<file path="config.mk">
export PLATFORM = asap7
export DESIGN_NAME = pipe_spawner_flat
export DESIGN_NICKNAME = d
export VERILOG_FILES = /design/src/rtl/game_pkg.sv /design/src/rtl/pipe_spawner_if.sv /design/src/rtl/pipe_slot.sv /design/src/rtl/pipe_spawner.sv /design/src/flat_wrapper.sv
export SDC_FILE = /design/constraint.sdc
export NUM_CORES = 1
export LEC_CHECK = 0
export ABC_AREA = 0
export BUFFER_PORTS_ARGS = -buffer_cell BUFx2_ASAP7_75t_R
export CAP_MARGIN = 20
export CELL_PAD_IN_SITES_DETAIL_PLACEMENT = 0
export CELL_PAD_IN_SITES_GLOBAL_PLACEMENT = 2
export CORE_ASPECT_RATIO = 0.5
export CORE_UTILIZATION = 37
export CORNER = BC
export CTS_CLUSTER_DIAMETER = 50
export DETAILED_ROUTE_END_ITERATION = 7
export PLACE_DENSITY_LB_ADDON = 0.1
export SETUP_SLACK_MARGIN = 15.0
export SLEW_MARGIN = 30
export SYNTH_ARGS = -nofsm -noshare
export SYNTH_HDL_FRONTEND = slang
export SYNTH_HIERARCHICAL = 1
export SYNTH_MINIMUM_KEEP_SIZE = 0
export SYNTH_SLANG_ARGS = --single-unit
</file>
<file path="constraint.sdc">
# times in ps, capacitances in fF
create_clock -name clk -period 300 [get_ports clk]
set_clock_uncertainty 10 [all_clocks]
set_input_delay 60 -clock clk [delete_from_list [all_inputs] [get_ports clk]]
set_output_delay 60 -clock clk [all_outputs]
set_load 0.5 [all_outputs]
</file>
<file path="src/rtl/game_pkg.sv">
// Shared game constants and types for the consumers of the rand_gen word stream.
// Contents: coordinate widths, screen geometry, the position of the gap-code field
// in the random word, and the per-slot column state record.
package game_pkg;

  localparam int unsigned X_W      = 10;
  localparam int unsigned Y_W      = 9;
  localparam int unsigned SCREEN_W = 640;
  localparam int unsigned BIRD_X   = 160;

  // Gap-height code field inside the rand_gen word (bits 24:22).
  localparam int unsigned RAND_GAP_LSB = 22;
  localparam int unsigned RAND_GAP_W   = 3;

  // One obstacle column: occupancy, right-edge x, and gap-top y.
  typedef struct packed {
    logic           valid;
    logic [X_W-1:0] x;
    logic [Y_W-1:0] gap_y;
  } slot_state_t;

endpackage

</file>
<file path="src/rtl/pipe_spawner_if.sv">
// Bus between the game controller / rand_gen and pipe_spawner.
// master: drives frame_tick, run, clear, rand_word; observes the column state and pulses.
// slave : pipe_spawner side.
interface pipe_spawner_if #(
  parameter int unsigned N_SLOTS = 4
);

  logic                              frame_tick;
  logic                              run;
  logic                              clear;
  logic [31:0]                       rand_word;
  logic [N_SLOTS-1:0]                slot_valid;
  logic [N_SLOTS*game_pkg::X_W-1:0]  slot_x;
  logic [N_SLOTS*game_pkg::Y_W-1:0]  slot_gap_y;
  logic                              spawn_pulse;
  logic                              score_pulse;
  logic                              overflow;

  modport master (
    output frame_tick, run, clear, rand_word,
    input  slot_valid, slot_x, slot_gap_y, spawn_pulse, score_pulse, overflow
  );

  modport slave (
    input  frame_tick, run, clear, rand_word,
    output slot_valid, slot_x, slot_gap_y, spawn_pulse, score_pulse, overflow
  );

endinterface

</file>
<file path="src/rtl/pipe_slot.sv">
// One obstacle column slot: holds valid/x/gap_y, scrolls left on each active tick,
// retires when the column would leave the screen, and flags a bird-crossing.
// Ports: clk, rst (async, active-high), clear (sync), tick (active frame tick),
// spawn (load a fresh column), spawn_gap_y, state (registered), cross_c (combinational).
module pipe_slot
  import game_pkg::*;
#(
  parameter int unsigned SPEED   = 2,
  parameter int unsigned BIRD_X  = game_pkg::BIRD_X,
  parameter int unsigned SPAWN_X = 692
) (
  input  logic           clk,
  input  logic           rst,
  input  logic           clear,
  input  logic           tick,
  input  logic           spawn,
  input  logic [Y_W-1:0] spawn_gap_y,
  output slot_state_t    state,
  output logic           cross_c
);

  localparam logic [X_W-1:0] SPEED_X = X_W'(SPEED);
  localparam logic [X_W-1:0] BIRD_XX = X_W'(BIRD_X);
  localparam logic [X_W-1:0] START_X = X_W'(SPAWN_X);

  logic [X_W-1:0] new_x_c;
  logic           retire_c;

  // Retire before subtracting so x can never wrap below zero.
  assign new_x_c  = state.x - SPEED_X;
  assign retire_c = (state.x <= SPEED_X);
  assign cross_c  = tick & state.valid & ~retire_c & (state.x > BIRD_XX) & (new_x_c <= BIRD_XX);

  // Slot register: clear > spawn > scroll/retire.
  always_ff @(posedge clk or posedge rst) begin
    if (rst) begin
      state <= '0;
    end else if (clear) begin
      state <= '0;
    end else if (spawn) begin
      state.valid <= 1'b1;
      state.x     <= START_X;
      state.gap_y <= spawn_gap_y;
    end else if (tick && state.valid) begin
      if (retire_c) state.valid <= 1'b0;
      else          state.x     <= new_x_c;
    end
  end

endmodule

</file>
<file path="src/rtl/pipe_spawner.sv">
// Obstacle column spawner: scrolls up to N_SLOTS columns once per frame, spawns a new
// column every SPAWN_PERIOD frames with a gap height taken from the random word.
// Ports: clk, rst (async, active-high), bus (pipe_spawner_if.slave): frame_tick, run,
// clear, rand_word in; slot_valid, slot_x, slot_gap_y, spawn_pulse, score_pulse,
// overflow out (all registered).
module pipe_spawner
  import game_pkg::*;
#(
  parameter int unsigned N_SLOTS      = 4,
  parameter int unsigned SPAWN_PERIOD = 90,
  parameter int unsigned SCREEN_W     = game_pkg::SCREEN_W,
  parameter int unsigned PIPE_W       = 52,
  parameter int unsigned BIRD_X       = game_pkg::BIRD_X,
  parameter int unsigned SPEED        = 2,
  parameter int unsigned GAP_BASE     = 80,
  parameter int unsigned GAP_STEP     = 40
) (
  input logic          clk,
  input logic          rst,
  pipe_spawner_if.slave bus
);

  localparam int unsigned CNT_W   = (SPAWN_PERIOD > 1) ? $clog2(SPAWN_PERIOD) : 1;
  localparam int unsigned SPAWN_X = SCREEN_W + PIPE_W;

  logic                 active_c;
  logic                 spawn_req_c;
  logic [CNT_W-1:0]     cnt;
  logic [N_SLOTS-1:0]   valid_vec;
  logic [N_SLOTS-1:0]   cross_c;
  logic [N_SLOTS-1:0]   free_onehot_c;
  logic                 any_free_c;
  logic [Y_W-1:0]       spawn_gap_c;
  logic [RAND_GAP_W-1:0] gap_code_c;
  logic                 spawn_pulse_q;
  logic                 score_pulse_q;
  logic                 overflow_q;
  logic                 rand_unused;
  slot_state_t          slot_q [N_SLOTS];

  assign active_c    = bus.frame_tick & bus.run & ~bus.clear;
  assign spawn_req_c = active_c & (cnt == '0);

  // Gap height in 9-bit arithmetic from the shared rand field.
  assign gap_code_c  = bus.rand_word[RAND_GAP_LSB +: RAND_GAP_W];
  assign spawn_gap_c = Y_W'(GAP_BASE) + Y_W'(gap_code_c) * Y_W'(GAP_STEP);
  assign rand_unused = ^{bus.rand_word[31:RAND_GAP_LSB+RAND_GAP_W], bus.rand_word[RAND_GAP_LSB-1:0]};

  // Lowest-index slot that is free before this tick; a same-tick retire is not reused.
  always_comb begin
    free_onehot_c = '0;
    any_free_c    = 1'b0;
    for (int i = 0; i < int'(N_SLOTS); i++) begin
      if (!any_free_c && !valid_vec[i]) begin
        free_onehot_c[i] = 1'b1;
        any_free_c       = 1'b1;
      end
    end
  end

  for (genvar g = 0; g < int'(N_SLOTS); g++) begin : g_slot
    pipe_slot #(
      .SPEED  (SPEED),
      .BIRD_X (BIRD_X),
      .SPAWN_X(SPAWN_X)
    ) u_slot (
      .clk        (clk),
      .rst        (rst),
      .clear      (bus.clear),
      .tick       (active_c),
      .spawn      (spawn_req_c & free_onehot_c[g]),
      .spawn_gap_y(spawn_gap_c),
      .state      (slot_q[g]),
      .cross_c    (cross_c[g])
    );

    assign valid_vec[g]                 = slot_q[g].valid;
    assign bus.slot_x[g*X_W +: X_W]     = slot_q[g].x;
    assign bus.slot_gap_y[g*Y_W +: Y_W] = slot_q[g].gap_y;
  end

  // Spawn timer, pulses and sticky overflow.
  always_ff @(posedge clk or posedge rst) begin
    if (rst) begin
      cnt           <= '0;
      spawn_pulse_q <= 1'b0;
      score_pulse_q <= 1'b0;
      overflow_q    <= 1'b0;
    end else if (bus.clear) begin
      cnt           <= '0;
      spawn_pulse_q <= 1'b0;
      score_pulse_q <= 1'b0;
      overflow_q    <= 1'b0;
    end else begin
      spawn_pulse_q <= spawn_req_c & any_free_c;
      score_pulse_q <= |cross_c;
      if (spawn_req_c && !any_free_c) overflow_q <= 1'b1;
      if (active_c) begin
        if (cnt == '0) cnt <= CNT_W'(SPAWN_PERIOD - 1);
        else           cnt <= cnt - CNT_W'(1);
      end
    end
  end

  assign bus.slot_valid  = valid_vec;
  assign bus.spawn_pulse = spawn_pulse_q;
  assign bus.score_pulse = score_pulse_q;
  assign bus.overflow    = overflow_q;

endmodule

</file>
<file path="src/flat_wrapper.sv">
// flat-port wrapper written by rule: the top's interface ports become plain ports
module pipe_spawner_flat import game_pkg::*;
#(
  parameter int unsigned N_SLOTS      = 4,
  parameter int unsigned SPAWN_PERIOD = 90,
  parameter int unsigned SCREEN_W     = game_pkg::SCREEN_W,
  parameter int unsigned PIPE_W       = 52,
  parameter int unsigned BIRD_X       = game_pkg::BIRD_X,
  parameter int unsigned SPEED        = 2,
  parameter int unsigned GAP_BASE     = 80,
  parameter int unsigned GAP_STEP     = 40
)
  (clk, rst, bus_frame_tick, bus_run, bus_clear, bus_rand_word, bus_slot_valid, bus_slot_x, bus_slot_gap_y, bus_spawn_pulse, bus_score_pulse, bus_overflow);
  pipe_spawner_if #(.N_SLOTS(N_SLOTS)) bus_i ();
  input logic clk;
  input logic rst;
  input wire logic [$bits(bus_i.frame_tick)-1:0] bus_frame_tick;
  input wire logic [$bits(bus_i.run)-1:0] bus_run;
  input wire logic [$bits(bus_i.clear)-1:0] bus_clear;
  input wire logic [$bits(bus_i.rand_word)-1:0] bus_rand_word;
  output wire logic [$bits(bus_i.slot_valid)-1:0] bus_slot_valid;
  output wire logic [$bits(bus_i.slot_x)-1:0] bus_slot_x;
  output wire logic [$bits(bus_i.slot_gap_y)-1:0] bus_slot_gap_y;
  output wire logic [$bits(bus_i.spawn_pulse)-1:0] bus_spawn_pulse;
  output wire logic [$bits(bus_i.score_pulse)-1:0] bus_score_pulse;
  output wire logic [$bits(bus_i.overflow)-1:0] bus_overflow;
  assign bus_i.frame_tick = bus_frame_tick;
  assign bus_i.run = bus_run;
  assign bus_i.clear = bus_clear;
  assign bus_i.rand_word = bus_rand_word;
  assign bus_slot_valid = bus_i.slot_valid;
  assign bus_slot_x = bus_i.slot_x;
  assign bus_slot_gap_y = bus_i.slot_gap_y;
  assign bus_spawn_pulse = bus_i.spawn_pulse;
  assign bus_score_pulse = bus_i.score_pulse;
  assign bus_overflow = bus_i.overflow;
  pipe_spawner #(.N_SLOTS(N_SLOTS), .SPAWN_PERIOD(SPAWN_PERIOD), .SCREEN_W(SCREEN_W), .PIPE_W(PIPE_W), .BIRD_X(BIRD_X), .SPEED(SPEED), .GAP_BASE(GAP_BASE), .GAP_STEP(GAP_STEP)) u_core (.clk(clk), .rst(rst), .bus(bus_i));
endmodule
</file>
==> results of run 1 <==
==> power groups by stage <==
| stage | Clock, mW | Combinational (mW) | Sequential (mW) |
|---|---|---|---|
| 2_1_floorplan | 0 | 0.0886 | 0.265 |
| 5_1_grt | 0.307 | 0.118 | 0.258 |
| 4_1_cts | 0.292 | 0.111 | 0.258 |
| 3_3_place_gp | 0 | 0.111 | 0.265 |
| 6_report | 0.287 | 0.110 | 0.258 |
| 3_5_place_dp | 0 | 0.111 | 0.265 |
==> cell usage in the layout (no fill, tap or decap), types with 12 or more instances in the layout <==
master / count
BUFx3: 20
NOR2x1: 12
INVx1: 111
AOI21x1: 15
OA211x2: 60
NAND2x1: 65
AND4x2: 18
OA21x2: 17
DFFASRHQNx1: 86
AND3x1: 24
AND2x2: 32
OR3x1: 14
TIEHIx1: 86
TIELOx1: 16
BUFx2: 87
AND4x1: 24
==> critical path, stage by stage, from the launching register on <==
cell	delay [ps]
DFFASRHQNx1	54
AND4x2	32
AND4x2	36
AND4x1	27
INVx1	36
BUFx6f	30
NAND2x1	11
OA211x2	20
==> sequential cells by signal (all words and copies together), names as in the netlist <==
name and count:
u_core/bus.overflow 1, u_core/bus.score_pulse 1, u_core/bus.spawn_pulse 1, u_core/cnt 7
u_core/g_slot.u_slot/state 76
==> area by class of cell <==
class,count,area (sq um),share of cell area
inverter,111,4.86,0.0537
timing repair buffer,107,8.16,0.0903
sequential,86,32.6,0.361
tap,74,2.16,0.0239
multi-input combinational,341,36.5,0.403
tie,102,4.46,0.0494
clock buffer,13,1.69,0.0187
==> per-stage QoR <==
stage	cell area (sq um)	hold WS, ps
global route	90.4	17.5
detailed placement	88.7	28.6
global placement	88.7	28.3
finish	90.4	18.8
CTS	90.4	18.1
floorplan	81.3	26.0
==> kinds of logic (layout without fill, tap and decap cells) <==
kind of cell    after synthesis  in the layout  synth area share
simple gates                211            211             0.262
buf+inv                     141            231             0.101
compound gates              122            122             0.193
flops                        86             86             0.422
other cells                  10            102           0.00566
xor+xnor                      8              8            0.0166
==> metal layers <==
metal | GRT usage | vias up
M6 | 0 | 0
M4 | 0.0237 | 74
M1 | - | 2217
M5 | 0.0224 | 0
M7 | 0 | -
M2 | 0.194 | 3263
M3 | 0.145 | 260
==> how the worst min path moves through the flow <==
stage | start | to | slack (ps) | depth (start not counted)
CTS | rst | u_core/bus.score_pulse | 18 | 2
detailed placement | u_core/bus.overflow | u_core/bus.overflow | 29 | 1
finish | rst | u_core/bus.score_pulse | 19 | 2
floorplan | u_core/bus.overflow | u_core/bus.overflow | 26 | 1
global route | rst | u_core/bus.score_pulse | 18 | 2
global placement | u_core/bus.overflow | u_core/bus.overflow | 28 | 1
==> results.md, run 1 <==
* Slew @ Worst Pin at 129 ps
* Critical path launch point type: flip-flop
* Initial DRC count at 133
* LEAKAGE at 49.1 nW
* Non-filler instance count after layout at 834
* I/O pins at 120
* P_sw at 0.221 mW
* H-tree Lvls at 3
* Share of cells above drive strength 1 at 0.349
* Most common cell in the netlist: INVx1
* Vias/cell at 6.97
* Required time of the critical path at 325 ps
* Vias in the first global route at 5332
* Peak supply drop at 2.22 mV
* Final TNS setup at 0 ps
* Cts hold-fix bufs at 0
* Synth area leader: DFFASRHQNx1
* Cell Pwr Density at 7250 nW/um^2
* Worst slack at placement at 19.9 ps
* Syn_area_per_cell at 0.134 sq um
* Distinct cells, synth at 31
* Post-route M2 wirelength at 769 um
* Clock power share at 0.438
* Setup crit end kind: flip-flop
* Setup repair after global routing missed its margin: false
* Area share of the largest cell type after synthesis at 0.422
* Layout Nets at 795
* FF-to-FF Start: u_core/cnt[1]
* Clock Sinks at 86
* Grt total ovfl at 0
* Final hold viol count at 0
* Core Area at 203 sq um
* Pin count of the biggest net entering global routing at 20
* Final Max Tran Viols at 0
* # rows at 37
* Synth top area cells: DFFASRHQNx1 42%, OA211x2 9.1%, NAND2x1 7.4%, INVx1 6.3%, AND2x2 3.6%
* Die Y at 12.2 um
* Clk slew on worst S/H paths at 19 ps
* Post-CTS Setup Bufs at 0
* Top cells by count, synth: 111 x INVx1, 86 x DFFASRHQNx1, 65 x NAND2x1
* Fmax achieved at 3630 MHz
* Final HPWL DP at 1260 um
* CP startpoint: u_core/cnt[1]
* Cts repair resizes at 0
* Overall Global Routing Usage at 0.0782
* RePlAce Congestion at 0.521
* Area Growth Syn to Fin at 17.0%
* Min cycle time layout at 276 ps
* DRC viols at 0
* Die span in x at 22.4 um
* Cell Int Power at 0.434 mW
* Yosys warns at 37
* Final WL at 1730 um
* M4 WL at 103 um
* CTS tree: built
* Port Buf Inserts at 86
* Hold crit path type: primary input to asynchronous set/reset pin
* Crit path DAT at 301 ps
* Gate power share at 0.169
* Synth async-reset ratio at 1.00
* Clock buffer count from CTS at 9
* WS Path Type: flip-flop to flip-flop
* DR WL/cell at 2.07 um
* Worst-path maximum fanout at 14
* Syn Inst Count at 578
* Filler cells at 1154
* Placed Cells at 821
* R2R setup slack at 24 ps
* Overall power at 0.656 mW
* MaxCap Viol Count at 0
* Cell Area, Synth at 77.3 sq um
* #FFs+latches synth at 86
* Max-slew headroom at 0.598
* DR top layer: M5
* Antenna-violating nets left at 0
* Reg2reg path depth at 7
* Seq pwr share at 0.393
* Fin util at 0.444
* M3 wire len at 791 um
* Via count at 5814
* Die area at 274 sq um
* Antenna diodes at 0
* First-pass GRT wire length at 2730 um
* Most used DFF post-synth: DFFASRHQNx1
* Root Driver: BUFx4
* Status: finished, final reports clean
* Post-synthesis sequential area ratio at 0.422
* Initial Util at 0.380
* Final setup margin at 24.4 ps
* Final setup fails at 0
* Critical R2R Capture: u_core/g_slot[2].u_slot/state[7]
* Pre-antenna DRT Iters at 6
* Clock Latency Late Sink at 49 ps
* Tcrit/Tclk final at 0.919
* CTS Buffer Depth at 2
* Sw frac at 0.337
* CP endpoint: u_core/g_slot[2].u_slot/state[7]
No activity file was read; power rests on OpenSTA's default activity.
==> inputs of run 2 (changes only) <==
- CORE_UTILIZATION: 37 -> 33
- PLACE_DENSITY: not set -> 0.81
- PLACE_DENSITY_LB_ADDON: 0.1 -> not set
- clock period: 300 -> 244 ps (I/O delays scaled with it)
==> run 2 against run 1 <==
Against the previous run: sequential power increased by 23%; cell count increased by 5.4%; count of clock-buffer cells in the layout increased by 1; global-route usage decreased by 0.66 points; worst setup slack got worse by 20 ps; sequential share of layout area decreased by 2.9 points; wire length increased by 2.6%; critical path depth increased by 1; register-to-register slack got worse by 20 ps; hold slack got worse by 1.4 ps; design area increased by 8.9%; critical path type unchanged.
==> results.md, run 2 (synthesized netlist as in run 1, its figures left out) <==
* Grt total ovfl at 0 (unchanged)
* Max reg flops at 76 (unchanged)
* Final Max Tran Viols at 0 (unchanged)
* Antenna-violating nets left at 0 (unchanged)
* Max-slew headroom at 0.592 (-0.00583)
* # rows at 39 (+5.4%)
* Leading cell type in the layout, fill and taps excluded: INVx1
* Critical R2R Capture: u_core/g_slot[1].u_slot/state[11]
* Final TNS setup at 0 ps (unchanged)
* Share of cells above drive strength 1 at 0.429 (+0.0808)
* Die Y at 12.8 um (+4.9%)
* Layout Nets at 835 (+5.0%)
* CTS tree: built
* Clk slew on worst S/H paths at 13 ps (-7 ps)
* Tcrit/Tclk final at 0.983 (+0.0648)
* Area Growth Syn to Fin at 27.3%
* Final HPWL DP at 1320 um (+4.5%)
* Pin count of the biggest net entering global routing at 20 (unchanged)
* Die area at 303 sq um (+11%)
* Vias/cell at 6.87 (-1.4%)
* R2R setup slack at 4 ps (-20 ps)
* Final hold viol count at 0 (unchanged)
* Worst-path maximum fanout at 8 (-6)
* Cts hold-fix bufs at 0 (unchanged)
* LEAKAGE at 60.1 nW (+22%)
* First-pass GRT wire length at 2770 um (+1.2%)
* Reg2reg path depth at 8 (+1)
* Status: finished, final reports clean
* M4 WL at 115 um (+12%)
* RePlAce Congestion at 0.559 (+7.3%)
* Final WL at 1780 um (+2.6%)
* Overall Global Routing Usage at 0.0715 (-0.00662)
* Critical path launch point type: flip-flop
* Clock buffer count from CTS at 9 (unchanged)
* Setup crit end kind: flip-flop
* Clock Latency Late Sink at 42 ps (-7 ps)
* CTS Buffer Depth at 2 (unchanged)
* Initial DRC count at 162 (+22%)
* Via count at 6041 (+3.9%)
* DRC viols at 0 (unchanged)
* Required time of the critical path at 262 ps (-64 ps)
* Worst slack at placement at -2.09 ps (-22.0 ps)
* Cell Pwr Density at 9290 nW/um^2 (+28%)
* Vias in the first global route at 5486 (+2.9%)
* WS Path Type: flip-flop to flip-flop
* FF-to-FF Start: u_core/cnt[1]
* Most frequent cells in the layout: 107 x INVx1, 88 x BUFx2, 86 x DFFASRHQNx1, 86 x TIEHIx1, 60 x OA211x2
* I/O pins at 120 (unchanged)
* Clock Sinks at 86 (unchanged)
* Top reg by flops: u_core/g_slot.u_slot/state
* Final setup margin at 4.04 ps (-20.4 ps)
* H-tree Lvls at 3 (unchanged)
* Root Driver: BUFx8
* Core Area at 227 sq um (+12%)
* DR WL/cell at 2.02 um (-2.7%)
* Initial Util at 0.340 (-0.0402)
* Die span in x at 23.6 um (+5.4%)
* Port Buf Inserts at 86 (unchanged)
* Pre-antenna DRT Iters at 4 (-2)
* Setup repair after global routing missed its margin: true
* Hold crit path type: primary input to asynchronous set/reset pin
* M3 wire len at 852 um (+7.7%)
* MaxCap Viol Count at 0 (unchanged)
* Min cycle time layout at 240 ps (-35.6 ps)
* Peak supply drop at 3.38 mV (+52%)
* Hold slack at 17.4 ps (-1.37 ps)
* Crit path DAT at 258 ps (-43 ps)
* Biggest regs: u_core/g_slot.u_slot/state: 76 flops, u_core/cnt: 7 flops
* Slew @ Worst Pin at 130 ps (+1.87 ps)
* Post-route M2 wirelength at 734 um (-4.6%)
* Fmax achieved at 4170 MHz (+15%)
* Final setup fails at 0 (unchanged)
* Antenna diodes at 0 (unchanged)
[run 2: repair_timing]
item,CTS,global route
pin swaps,7,22
setup endpoints to repair,41,53
setup buffers,1,6
gates resized for setup,4,28
gates cloned,0,5
[run 2: worst max path at each step]
stage | end | cells after the start | startpoint | slack (ps)
2_1_floorplan | u_core/g_slot[3].u_slot/state[7] | 9 | u_core/cnt[3] | 5
3_3_place_gp | u_core/g_slot[3].u_slot/state[7] | 9 | bus_run | -2
3_5_place_dp | u_core/g_slot[3].u_slot/state[7] | 9 | bus_run | -2
4_1_cts | u_core/g_slot[3].u_slot/state[13] | 8 | u_core/cnt[1] | 5
5_1_grt | u_core/g_slot[1].u_slot/state[14] | 8 | u_core/cnt[1] | 0.5
6_report | u_core/g_slot[1].u_slot/state[11] | 8 | u_core/cnt[1] | 4
[run 2: per-stage QoR]
stage / utilization / instances / power [mW] / cell area (sq um)
2_1_floorplan: - / 670 / 0.437 / 83.5
3_3_place_gp: 0.409 / 853 / 0.476 / 93.1
3_5_place_dp: 0.409 / 853 / 0.476 / 93.1
4_1_cts: 0.422 / 868 / 0.911 / 95.9
5_1_grt: 0.433 / 879 / 0.945 / 98.4
6_report: 0.433 / 879 / 0.914 / 98.4
[run 2: report_power, final]
| group | switching [mW] | internal [mW] | leakage [nW] |
|---|---|---|---|
| Sequential | 0.00799 | 0.309 | 8.59 |
| Combinational | 0.0934 | 0.0694 | 49.4 |
| Clock | 0.184 | 0.250 | 2.07 |
| Total | 0.285 | 0.629 | 60.1 |
[run 2: cell type report]
| type | count | area [sq um] |
|---|---|---|
| Timing Repair inverter | 2 | 0.175 |
| Inverter | 111 | 5.15 |
| Tap cell | 78 | 2.27 |
| Clock buffer | 14 | 2.36 |
| Fill cell | 1186 | 129 |
| Sequential cell | 86 | 32.6 |
| Timing Repair Buffer | 145 | 12.9 |
| Tie cell | 102 | 4.46 |
| Multi-Input combinational cell | 341 | 38.5 |
[run 2: routing by layer]
metal  track usage  up-vias  share of wire
M1               -     2298              -
M2           0.165     3373           0.41
M3           0.140      284           0.48
M4          0.0220       86          0.065
M5          0.0240        0          0.041
M6               0        0              0
M7               0        -              0
[run 2: critical path, stage by stage (launching register included)]
cell and delay [ps]:
DFFASRHQNx1 44, AND4x2 28, AND4x2 30, BUFx3 16, AND3x2 28, BUFx6f 18, OR3x1 12, OA211x2 18
OA211x2 19
